--- src/rtl/phase_shift_gen.sv ---
// phase_shift_gen: N_CH square-wave dividers, each able to stretch or shrink one half-period on command.
// Define PHASE_TRACK_EN to build the per-channel signed cumulative-shift accumulators on phase_acc.
module phase_shift_gen #(
  parameter int N_CH = 2,
  parameter int CNT_W = 16,
  parameter int STEP_W = 16,
  parameter int unsigned HALF_PERIOD_DEF = 4999,
  localparam int CH_W = N_CH > 1 ? $clog2(N_CH) : 1
) (
  input  logic clk,
  input  logic rst,
  input  logic [CNT_W-1:0] half_period,
  input  logic sync_req,
  input  logic cmd_valid,
  output logic cmd_ready,
  input  logic [CH_W-1:0] cmd_ch,
  input  logic cmd_dir,
  input  logic [STEP_W-1:0] cmd_step,
  output logic [N_CH-1:0] mod_out,
  output logic [N_CH-1:0] shift_done,
  output logic [N_CH*(CNT_W+2)-1:0] phase_acc
);
  typedef enum logic [1:0] {IDLE, ARMED, APPLY} state_t;
  localparam logic [CNT_W-1:0] H_DEF = CNT_W'(HALF_PERIOD_DEF);
  logic [N_CH-1:0] idle;
  always_comb begin
    cmd_ready = 1'b0;
    for (int i = 0; i < N_CH; i++) cmd_ready = cmd_ready | (idle[i] & (cmd_ch == CH_W'(i)));
  end
  for (genvar c = 0; c < N_CH; c++) begin : g_ch
    state_t st, st_nxt;
    logic [CNT_W-1:0] cnt, term, term_nxt, step_x, eff;
    logic [STEP_W-1:0] step;
    logic dir, mod, hit, accept, sat;
    assign hit = cnt == term;
    assign accept = cmd_valid & cmd_ready & (cmd_ch == CH_W'(c));
    assign step_x = CNT_W'(step);
    // H+step overflows exactly when step exceeds the headroom ~H = max-H
    assign sat = step_x > ~half_period;
    assign eff = dir ? (sat ? ~half_period : step_x) : (step_x > half_period ? half_period : step_x);
    assign idle[c] = st == IDLE;
    assign mod_out[c] = mod;
    assign shift_done[c] = st == APPLY && hit && !sync_req;
    always_comb begin
      st_nxt = st;
      term_nxt = hit ? half_period : term;
      if (sync_req) begin
        st_nxt = IDLE;
        term_nxt = half_period;
      end else if (st == IDLE && accept) st_nxt = ARMED;
      else if (st == ARMED && hit) begin
        st_nxt = APPLY;
        term_nxt = dir ? half_period + eff : half_period - eff;
      end else if (st == APPLY && hit) st_nxt = IDLE;
    end
    always_ff @(posedge clk or negedge rst)
      if (!rst) begin
        st <= IDLE;
        cnt <= '0;
        term <= H_DEF;
        mod <= 1'b0;
        dir <= 1'b0;
        step <= '0;
      end else begin
        st <= st_nxt;
        term <= term_nxt;
        cnt <= sync_req || hit ? '0 : cnt + CNT_W'(1);
        mod <= !sync_req && (mod ^ hit);
        if (accept) begin
          dir <= cmd_dir;
          step <= cmd_step;
        end
      end
`ifdef PHASE_TRACK_EN
    // effective step is frozen when the modified terminal is loaded, so a later base change cannot skew it
    logic [CNT_W-1:0] eff_q;
    logic [CNT_W+1:0] acc;
    always_ff @(posedge clk or negedge rst)
      if (!rst) begin
        eff_q <= '0;
        acc <= '0;
      end else begin
        if (st == ARMED && hit) eff_q <= eff;
        if (sync_req) acc <= '0;
        else if (shift_done[c]) acc <= dir ? acc + (CNT_W+2)'(eff_q) : acc - (CNT_W+2)'(eff_q);
      end
    assign phase_acc[c*(CNT_W+2) +: CNT_W+2] = acc;
`else
    assign phase_acc[c*(CNT_W+2) +: CNT_W+2] = '0;
`endif
  end
endmodule

--- config.mk ---
export PLATFORM = ihp-sg13g2
export DESIGN_NAME = phase_shift_gen
export DESIGN_NICKNAME = d
export VERILOG_FILES = /design/src/rtl/phase_shift_gen.sv
export SDC_FILE = /design/constraint.sdc
export NUM_CORES = 1
export LEC_CHECK = 0
export ABC_AREA = 1
export ABC_CLOCK_PERIOD_IN_PS = 4050
export BUFFER_PORTS_ARGS = -buffer_cell sg13g2_buf_2
export CAP_MARGIN = 10
export CORE_MARGIN = 24
export CORE_UTILIZATION = 45
export DETAILED_ROUTE_END_ITERATION = 16
export GPL_TIMING_DRIVEN = 0
export PLACE_DENSITY = 0.62
export SYNTH_ARGS = -nofsm -noshare
export SYNTH_HDL_FRONTEND = slang
export SYNTH_SLANG_ARGS = --single-unit
--- constraint.sdc ---
create_clock -name clk -period 4.05 [get_ports clk]
set_input_delay 0.2025 -clock clk [delete_from_list [all_inputs] [get_ports clk]]
set_output_delay 0.2025 -clock clk [all_outputs]
set_load 0.005 [all_outputs]
==> results of run 1 <==
Yosys cell counts, drive strengths merged, types with 19 or more instances:
master,count,area [um2]
nand2,369,2820
inv,180,1070
nor2,164,1290
o21ai,139,1260
a21oi,113,1040
buf,113,1450
dfrbpq,104,5090
nand3,91,826
nor3,45,408
xnor2,45,653
nand2b,27,288
a22oi,22,239
xor2,22,319
nor2b,19,180
tightest hold or removal path, delay by kind of cell:
kind | cells | cell delay, ns
AO/OA/AOI/OAI | 1 | 0.06
buffers and inverters | 2 | 0.10
routing by layer:
metal,vias to the layer above,track usage
Metal1,5189,-
Metal2,4578,0.219
Metal3,305,0.158
Metal4,4,0.00425
Metal5,-,0
area by class of cell:
| class | count | area [um2] |
|---|---|---|
| buffer | 113 | 1450 |
| clock buffer | 17 | 749 |
| clock inverter | 8 | 43.5 |
| fill | 2343 | 18600 |
| inverter | 180 | 1070 |
| multi-input combinational | 1107 | 9940 |
| sequential | 104 | 5090 |
| tie | 36 | 261 |
| timing repair buffer | 111 | 864 |
power groups by stage:
stage,Clock [W],Combinational [W],Sequential [W]
after floorplan,0,0.000968,0.00154
after global placement,0,0.00118,0.00156
after detailed placement,0,0.00124,0.00156
after CTS,0.000957,0.00124,0.00155
after global routing,0.000995,0.00141,0.00156
final,0.000940,0.00126,0.00155
state kept, by name (all words and copies together) (netlist names):
signal	count
g_ch.mod	2
g_ch.step	32
g_ch.st	4
g_ch.term	32
g_ch.cnt	32
g_ch.dir	2
path summary, 6_finish.rpt:
kind | to | slack [ns] | depth (start not counted)
setup / recovery | g_ch[0].term[14] | 0.40 | 42
hold / removal | g_ch[0].step[9] | 0.09 | 3
min in group asynchronous | g_ch[0].term[6] | 0.45 | 3
max in group asynchronous | g_ch[1].cnt[0] | 3.05 | 5
hold reg to reg | g_ch[0].mod | 0.29 | 1
setup reg to reg | g_ch[0].term[14] | 0.52 | 34
repair_timing:
| action | in CTS | in global routing |
|---|---|---|
| endpoints found under the hold margin | 0 | 0 |
| endpoints found under the setup margin | 0 | 4 |
| hold buffers | 0 | 0 |
| resized for setup | 0 | 2 |
per-stage QoR:
step / std cells / util / hold slack (ns)
2_1_floorplan: 1540 / - / 0.268
3_3_place_gp: 1570 / 0.476 / 0.281
3_5_place_dp: 1651 / 0.491 / 0.287
4_1_cts: 1676 / 0.512 / 0.0733
5_1_grt: 1676 / 0.512 / 0.0720
6_report: 1676 / 0.512 / 0.0926
cells by family after synthesis:
kind of cell	Yosys count	synth area share
DFF	104	0.290
muxes	1	0.00103
other	1	0.000413
buffers and inverters	293	0.143
AOI/OAI and AO/OA	289	0.157
and+or+nand+nor	750	0.353
xor gates and xnor gates	67	0.0554
==> impl_metrics.json, run 1 <==
{
  "stdcell_area_um2": 19500,
  "htreeDepth": 4,
  "fin_ws_ns": 0.398,
  "drc": 0,
  "antenna_cells": 0,
  "grt_pass1_wl_mm": 65.6,
  "post_drt_wl_per_cell_um": 25.7,
  "clk_latency_ns": 0.31,
  "ant_nets": 0,
  "cp_common_cell": "nand2_1",
  "maxSlewHeadroom": 0.853,
  "wl_metal4_mm": 2.19,
  "clockBufferDepth": 2,
  "min_from": "cmd_step[9]",
  "mostFrequentLayoutCell": "nand2_1",
  "fin_crit_sh": 0.902,
  "p_total_w": 0.00375,
  "p_comb_frac": 0.337,
  "finalWirelength_mm": 43.1,
  "tritoncts": "done",
  "place_area_um2": 18700,
  "clk_pin_slew_ns": 0.04,
  "pwr-share-seq": 0.412,
  "synth_area_um2": 17600,
  "slew_viol_final": 0,
  "cts.sinks": 104,
  "gp_congestion": 0.492,
  "track_usage": 0.0938,
  "worst_path_max_delay_cell": "buf_1",
  "metal3_length_mm": 19.8,
  "crit_buf_inv": 13,
  "rsz0062_at_grt": "false",
  "pre_cts_ws_ns": 0.0235,
  "yosysSeqAreaShare": 0.290,
  "synth_seq_cells": 104,
  "cts_buffers": 17,
  "p_sw_w": 0.00117,
  "endpoint_kind": "register",
  "die_y_um": 246,
  "critical_path_class": "primary input to register",
  "topRoutingLayerUsed": "Metal5",
  "synthFlopType": "dfrbpq_1",
  "swShare": 0.311,
  "clockRootBuffer": "buf_8",
  "hpwl_mm": 35.1,
  "final_layout_size_suffix_gt1_frac": 0.116,
  "layout_common_cells": "nand2_1, inv_1, buf_1",
  "finalSetupViolations": 0,
  "wl_metal2_mm": 21.1,
  "antenna_found_initial": 0,
  "cp_max_fo": 8,
  "syn_area_per_cell_um2": 11.7,
  "syn_to_final_growth_pct": 10.9,
  "nWellTaps": 0,
  "min_period_ns": 3.65,
  "vdd_drop_max_uv": 18100,
  "dieArea_um2": 60300,
  "violations": "max-fanout violations",
  "dieWidth_um": 246,
  "ys_types": 39,
  "cp.arrival_ns": 3.84,
  "r2r_start": "g_ch[0].step[9]",
  "core_area_um2": 38000,
  "grt_max_degree": 17,
  "startpoint_type": "primary input",
  "hold_viol": 0,
  "vias": 10100,
  "cts_setup_buffers": 0,
  "num-nets-final": 1708,
  "drv_cap": 0,
  "yosys_warnings": 1,
  "timing.setup.tns_ns": 0,
  "worst_slew_pin_slew_ns": 0.370,
  "drt_iter0_drc": 540,
  "io_buffer_count": 30,
  "intPower_w": 0.00258,
  "critical_path.top_delay_family": "simple AND/OR/NAND/NOR gates",
  "status": "finished with violations",
  "pwr-share-clk": 0.251,
  "p_leak_nw": 1250,
  "fmax_ghz": 0.274,
  "syn_inst": 1505,
  "finClkSkew_ns": 0.0110,
  "hold_path_class": "primary input to register",
  "p_per_area_nw_per_um2": 193,
  "rows": 51,
  "critPathLaunch": "half_period[3]",
  "vias_per_cell": 6.01,
  "ios": 79,
  "drv_fanout": 1,
  "start_util": 0.462,
  "required_ns": 4.24,
  "grt_pass1_vias": 9822,
  "slowest_delay_ns": 0.26,
  "overflow": 0,
  "drt-pass1-iter-count": 5
}
No activity file was read; power rests on OpenSTA's default activity.
==> run 2: changes to the inputs <==
--- a/config.mk
+++ b/config.mk
@@ -5,7 +5,6 @@
 export SDC_FILE = /design/constraint.sdc
 export NUM_CORES = 1
 export LEC_CHECK = 0
-export ABC_AREA = 1
 export ABC_CLOCK_PERIOD_IN_PS = 4050
 export BUFFER_PORTS_ARGS = -buffer_cell sg13g2_buf_2
 export CAP_MARGIN = 10
@@ -13,7 +12,7 @@
 export CORE_UTILIZATION = 45
 export DETAILED_ROUTE_END_ITERATION = 16
 export GPL_TIMING_DRIVEN = 0
-export PLACE_DENSITY = 0.62
+export PLACE_DENSITY = 0.61
 export SYNTH_ARGS = -nofsm -noshare
 export SYNTH_HDL_FRONTEND = slang
 export SYNTH_SLANG_ARGS = --single-unit
==> impl_metrics.json, run 2 <==
{
  "synth_most_common_cell": "o21ai_1",
  "post_drt_wl_per_cell_um": 32.4,
  "vias_per_cell": 6.72,
  "r2r_start": "g_ch[1].step[12]",
  "gp_congestion": 0.514,
  "hpwl_mm": 51.7,
  "synth_area_um2": 20800,
  "fill_cells": 2744,
  "drv_cap": 0,
  "worst-r2r-cell-count": 33,
  "grt_pass1_vias": 12500,
  "vias": 13700,
  "ys_types": 37,
  "top_usage_layer": "Metal2",
  "worst_slew_pin_slew_ns": 0.504,
  "drc": 0,
  "layout_common_cells": "buf_1, o21ai_1, nor2_1",
  "timing.setup.tns_ns": 0,
  "r2r_end": "g_ch[1].term[14]",
  "maxSlewHeadroom": 0.799,
  "finClkSkew_ns": 0.0146,
  "critical_path_class": "register to register",
  "synth_area_leaders": "dfrbpq_1, o21ai_1, xnor2_1, nor2_1, buf_1",
  "ios": 79,
  "globalRoutemetal3Util": 0.193,
  "synth.top_cells.by_count": "o21ai_1, nor2_1, buf_1",
  "final_layout_size_suffix_gt1_frac": 0.133,
  "io_buffer_count": 26,
  "synth_area_leader_cell": "dfrbpq_1",
  "violations": "max-fanout violations",
  "dieWidth_um": 263,
  "clk_pin_slew_ns": 0.03,
  "cp_common_cell": "buf_1",
  "min_period_ns": 4.02,
  "yosys_warnings": 1,
  "synth_seq_cells": 104,
  "grt_pass1_wl_mm": 94.1,
  "clockBufferDepth": 2,
  "cp_max_fo": 8,
  "drt_iter0_drc": 1210,
  "track_usage": 0.121,
  "crit_end": "g_ch[1].term[14]",
  "fin_ws_ns": 0.0276,
  "status": "finished with violations",
  "rows": 56,
  "pre_cts_ws_ns": -0.861,
  "worst_path_max_delay_cell": "a221oi_1",
  "stdcell_area_um2": 24900,
  "vdd_drop_max_uv": 8470,
  "dieArea_um2": 69300,
  "fin_crit_sh": 0.993,
  "num-nets-final": 2066,
  "p_per_area_nw_per_um2": 201,
  "nWellTaps": 0,
  "required_ns": 4.22,
  "drv_fanout": 1,
  "slew_viol_final": 0,
  "p_leak_nw": 1400,
  "grt_max_degree": 17,
  "tritoncts": "done",
  "cp.arrival_ns": 4.20,
  "gr-usage-metal4": 0.0117,
  "critPathLaunch": "g_ch[1].step[12]",
  "finalSetupViolations": 0,
  "syn_to_final_growth_pct": 19.6,
  "yosysSeqAreaShare": 0.244,
  "ant_nets": 0,
  "start_util": 0.458,
  "place_area_um2": 22300,
  "syn_inst": 1673,
  "core_area_um2": 45500,
  "synth_top_area_share": 0.244,
  "hold_slack_ns": 0.0530,
  "cts_buffers": 17,
  "antenna_found_initial": 0,
  "clk_latency_ns": 0.31,
  "antenna_cells": 0,
  "final_core_util": 0.548,
  "metal2_usage": 0.289,
  "endpoint_kind": "register",
  "reg_top3": "g_ch.cnt (32), g_ch.step (32), g_ch.term (32)",
  "finalWirelength_mm": 65.8,
  "rrSetupSlack_ns": 0.03,
  "die_y_um": 263,
  "hold_path_class": "primary input to register",
  "cts.sinks": 104,
  "synthFlopType": "dfrbpq_1",
  "overflow": 0,
  "startpoint_type": "register",
  "clockRootBuffer": "buf_8",
  "mostFrequentLayoutCell": "buf_1",
  "slowest_delay_ns": 0.22,
  "drt-pass1-iter-count": 5,
  "htreeDepth": 4,
  "hold_viol": 0,
  "syn_area_per_cell_um2": 12.5,
  "fmax_ghz": 0.249,
  "rsz0062_at_grt": "true"
}
[run 2: cell count changes after synthesis, moves of 42 or more]
cell	delta
nand2_1	-196
inv_1	-97
buf_1	+83
xnor2_1	+60
nand3_1	-51
buf_2	+48
nand4_1	+43
mux2_1	+42
[run 2: timing repair]
item / 4_1_cts / 5_1_grt
hold buffers: 0 / 0
endpoints found under the setup margin: 13 / 15
setup buffers: 60 / 110
gates resized for setup: 52 / 107
pin swaps: 43 / 99
[run 2: critical path: cells and delay by family, from the launching register on]
kind                   cells  cell delay (ns)
flip-flops                 1             0.17
buffers and inverters     13             1.33
XOR/XNOR                   1             0.11
AND/OR/NAND/NOR           10             1.28
AO/OA/AOI/OAI              9             0.98
[run 2: kinds of logic after synthesis]
family / Yosys count / share of synthesized area
muxes: 43 / 0.0374
other: 1 / 0.000348
and+or+nand+nor: 640 / 0.273
xor gates and xnor gates: 146 / 0.102
DFF: 104 / 0.244
buffers and inverters: 319 / 0.135
AOI/OAI and AO/OA: 420 / 0.208
[run 2: final cells by class]
class,count,area [um2],share of cell area
multi-input combinational,1249,13200,0.529
sequential,104,5110,0.205
timing repair buffer,316,2820,0.113
buffer,238,2390,0.0958
clock buffer,17,749,0.0301
inverter,66,372,0.0149
tie,36,261,0.0105
clock inverter,8,43.5,0.00175
[run 2: per-stage QoR]
stage          instances  power, W
5_1_grt             2034   0.00525
3_5_place_dp        1862   0.00364
2_1_floorplan       1708   0.00307
6_report            2034   0.00501
4_1_cts             1946   0.00470
3_3_place_gp        1734   0.00352
[run 2: how the worst min path moves through the flow]
stage                               start         endpoint  slack [ns]  depth (start not counted)
after global placement    g_ch[0].term[6]  g_ch[0].term[6]        0.30                          2
after detailed placement  g_ch[0].term[6]  g_ch[0].term[6]        0.30                          2
final                         cmd_step[1]  g_ch[1].step[1]        0.05                          3
after CTS                     cmd_step[1]  g_ch[1].step[1]        0.05                          3
after floorplan           g_ch[1].term[6]  g_ch[1].term[6]        0.27                          2
after global routing          cmd_step[1]  g_ch[1].step[1]        0.01                          3
[run 2: layer usage]
layer	vias up	share of wire	wire length, um
Metal3	851	0.44	28800
Metal1	6471	-	-
Metal2	6339	0.45	29800
Metal5	-	0.0018	121
Metal4	8	0.11	7130
[run 2: report_power, final]
part	total [W]	internal, W	switching [W]
logic	0.00251	0.00109	0.00142
clock network	0.000964	0.000599	0.000364
registers	0.00154	0.00150	0.0000408
==> run 3: changes to the inputs <==
--- a/config.mk
+++ b/config.mk
@@ -5,6 +5,7 @@
 export SDC_FILE = /design/constraint.sdc
 export NUM_CORES = 1
 export LEC_CHECK = 0
+export ABC_AREA = 1
 export ABC_CLOCK_PERIOD_IN_PS = 4050
 export BUFFER_PORTS_ARGS = -buffer_cell sg13g2_buf_2
 export CAP_MARGIN = 10
@@ -12,7 +13,8 @@
 export CORE_UTILIZATION = 45
 export DETAILED_ROUTE_END_ITERATION = 16
 export GPL_TIMING_DRIVEN = 0
-export PLACE_DENSITY = 0.61
+export PLACE_DENSITY = 0.62
+export RECOVER_POWER = 100
 export SYNTH_ARGS = -nofsm -noshare
 export SYNTH_HDL_FRONTEND = slang
 export SYNTH_SLANG_ARGS = --single-unit
==> impl_metrics.json, run 3 (same netlist as run 1, synthesis figures left out) <==
{
  "maxSlewHeadroom": 0.861,
  "worst_slew_pin_slew_ns": 0.349,
  "cp_common_cell": "nand2_1",
  "clk_pin_slew_ns": 0.03,
  "dieArea_um2": 60300,
  "drc": 0,
  "grt_max_degree": 17,
  "fmax_ghz": 0.275,
  "clockBufferDepth": 2,
  "crit_end": "g_ch[0].term[15]",
  "vdd_drop_max_uv": 18100,
  "syn_to_final_growth_pct": 10.6,
  "ios": 79,
  "p_per_area_nw_per_um2": 193,
  "clockRootBuffer": "buf_8",
  "htreeDepth": 4,
  "rrSetupSlack_ns": 0.52,
  "p_leak_nw": 1250,
  "finClkSkew_ns": 0.0123,
  "vias_per_cell": 6.04,
  "vias": 10100,
  "antenna_found_initial": 0,
  "required_ns": 4.23,
  "worst_path_max_delay_cell": "buf_1",
  "tritoncts": "done",
  "nWellTaps": 0,
  "worst-r2r-cell-count": 35,
  "dieWidth_um": 246,
  "r2r_end": "g_ch[0].term[15]",
  "finalSetupViolations": 0,
  "final_layout_size_suffix_gt1_frac": 0.109,
  "track_usage": 0.0938,
  "rsz0062_at_grt": "false",
  "fill_cells": 2347,
  "drv_fanout": 1,
  "critical_path.top_delay_family": "simple AND/OR/NAND/NOR gates",
  "cts_setup_buffers": 0,
  "stdcell_area_um2": 19400,
  "slowest_delay_ns": 0.26,
  "clk_latency_ns": 0.31,
  "reg_top3": "g_ch.cnt (32), g_ch.step (32), g_ch.term (32)",
  "hpwl_mm": 35.1,
  "cp_max_fo": 8,
  "die_y_um": 246,
  "hold_viol": 0,
  "finalWirelength_mm": 43.0,
  "cts.sinks": 104,
  "core_area_um2": 38000,
  "io_buffer_count": 30,
  "drv_cap": 0,
  "violations": "max-fanout violations",
  "num-nets-final": 1708,
  "gp_congestion": 0.492,
  "fin_crit_sh": 0.898,
  "status": "finished with violations",
  "overflow": 0,
  "grt_pass1_vias": 9822,
  "cts_buffers": 17,
  "drt_iter0_drc": 535,
  "endpoint_kind": "register",
  "final_core_util": 0.511,
  "start_util": 0.462,
  "rows": 51,
  "place_area_um2": 18700,
  "critical_path_class": "primary input to register",
  "crit_buf_inv": 12,
  "min_period_ns": 3.64,
  "startpoint_type": "primary input",
  "ant_nets": 0,
  "timing.setup.tns_ns": 0,
  "hold_path_class": "primary input to register",
  "fin_ws_ns": 0.411,
  "hold_slack_ns": 0.0896,
  "critPathLaunch": "half_period[3]",
  "post_drt_wl_per_cell_um": 25.7,
  "r2r_start": "g_ch[0].step[9]",
  "layout_common_cells": "nand2_1, inv_1, buf_1",
  "antenna_cells": 0,
  "pre_cts_ws_ns": 0.0235,
  "cp.arrival_ns": 3.82,
  "mostFrequentLayoutCell": "nand2_1",
  "critical_path_depth": 43,
  "slew_viol_final": 0,
  "grt_pass1_wl_mm": 65.6,
  "drt-pass1-iter-count": 5
}
==> run 3: changes by cell type in the layout (fill, tap and decap cells not counted), moves of 28 or more <==
cell | previous run | this run
inv_1 | 69 | 168
nand2_2 | 4 | 35
a22oi_1 | 59 | 22
nand3_1 | 40 | 91
nor2_1 | 164 | 136
o21ai_1 | 173 | 139
nand4_1 | 52 | 9
xnor2_1 | 105 | 45
buf_2 | 105 | 36
mux2_1 | 42 | 1
buf_1 | 379 | 154
a221oi_1 | 47 | 12
nand2_1 | 132 | 334
==> run 3: repair_timing <==
| action | 4_1_cts | 5_1_grt |
|---|---|---|
| endpoints found under the setup margin | 0 | 4 |
| hold buffers | 0 | 0 |
| gates resized for setup | 0 | 2 |
==> run 3: worst reg2reg max path, delay by kind of cell, from the launching register on <==
family | cells | stage delay, ns
and+or+nand+nor | 26 | 2.30
DFF | 1 | 0.24
AOI/OAI and AO/OA | 2 | 0.22
buffers and inverters | 7 | 0.65
==> run 3: power by group <==
part           internal [W]  switching, W  total (W)
Clock              0.000598      0.000341   0.000940
Combinational      0.000492      0.000762    0.00125
Sequential          0.00149     0.0000589    0.00155
Total               0.00258       0.00116    0.00374
==> run 3: layout make-up <==
| cell class | count | area [um2] | area share |
|---|---|---|---|
| Multi-Input combinational cell | 1107 | 9930 | 0.511 |
| Sequential cell | 104 | 5090 | 0.262 |
| Buffer | 113 | 1420 | 0.0733 |
| Inverter | 180 | 1060 | 0.0546 |
| Timing Repair Buffer | 111 | 855 | 0.0440 |
| Clock buffer | 17 | 749 | 0.0386 |
| Tie cell | 36 | 261 | 0.0135 |
| Clock inverter | 8 | 43.5 | 0.00224 |
==> run 3: metal layers <==
metal / part of all wire / up-vias / GRT usage / routed length, um
Metal3: 0.46 / 322 / 0.158 / 19800
Metal4: 0.055 / 2 / 0.00425 / 2360
Metal5: 0.000070 / - / 0 / 3
Metal2: 0.48 / 4609 / 0.219 / 20800
Metal1: - / 5190 / - / -
==> run 3: stage by stage <==
| stage | total power [W] | cells |
|---|---|---|
| floorplan | 0.00251 | 1540 |
| global placement | 0.00274 | 1570 |
| detailed placement | 0.00280 | 1651 |
| CTS | 0.00375 | 1676 |
| global route | 0.00395 | 1676 |
| finish | 0.00374 | 1676 |
==> run 3: worst min path at each step <==
stage / end / slack (ns) / depth (start not counted) / start
global placement: g_ch[0].mod / 0.28 / 1 / g_ch[0].mod
CTS: g_ch[0].step[7] / 0.07 / 3 / cmd_step[7]
global route: g_ch[1].step[11] / 0.07 / 3 / cmd_step[11]
floorplan: g_ch[0].mod / 0.27 / 1 / g_ch[0].mod
finish: g_ch[0].step[9] / 0.09 / 3 / cmd_step[9]
detailed placement: g_ch[0].mod / 0.29 / 1 / g_ch[0].mod
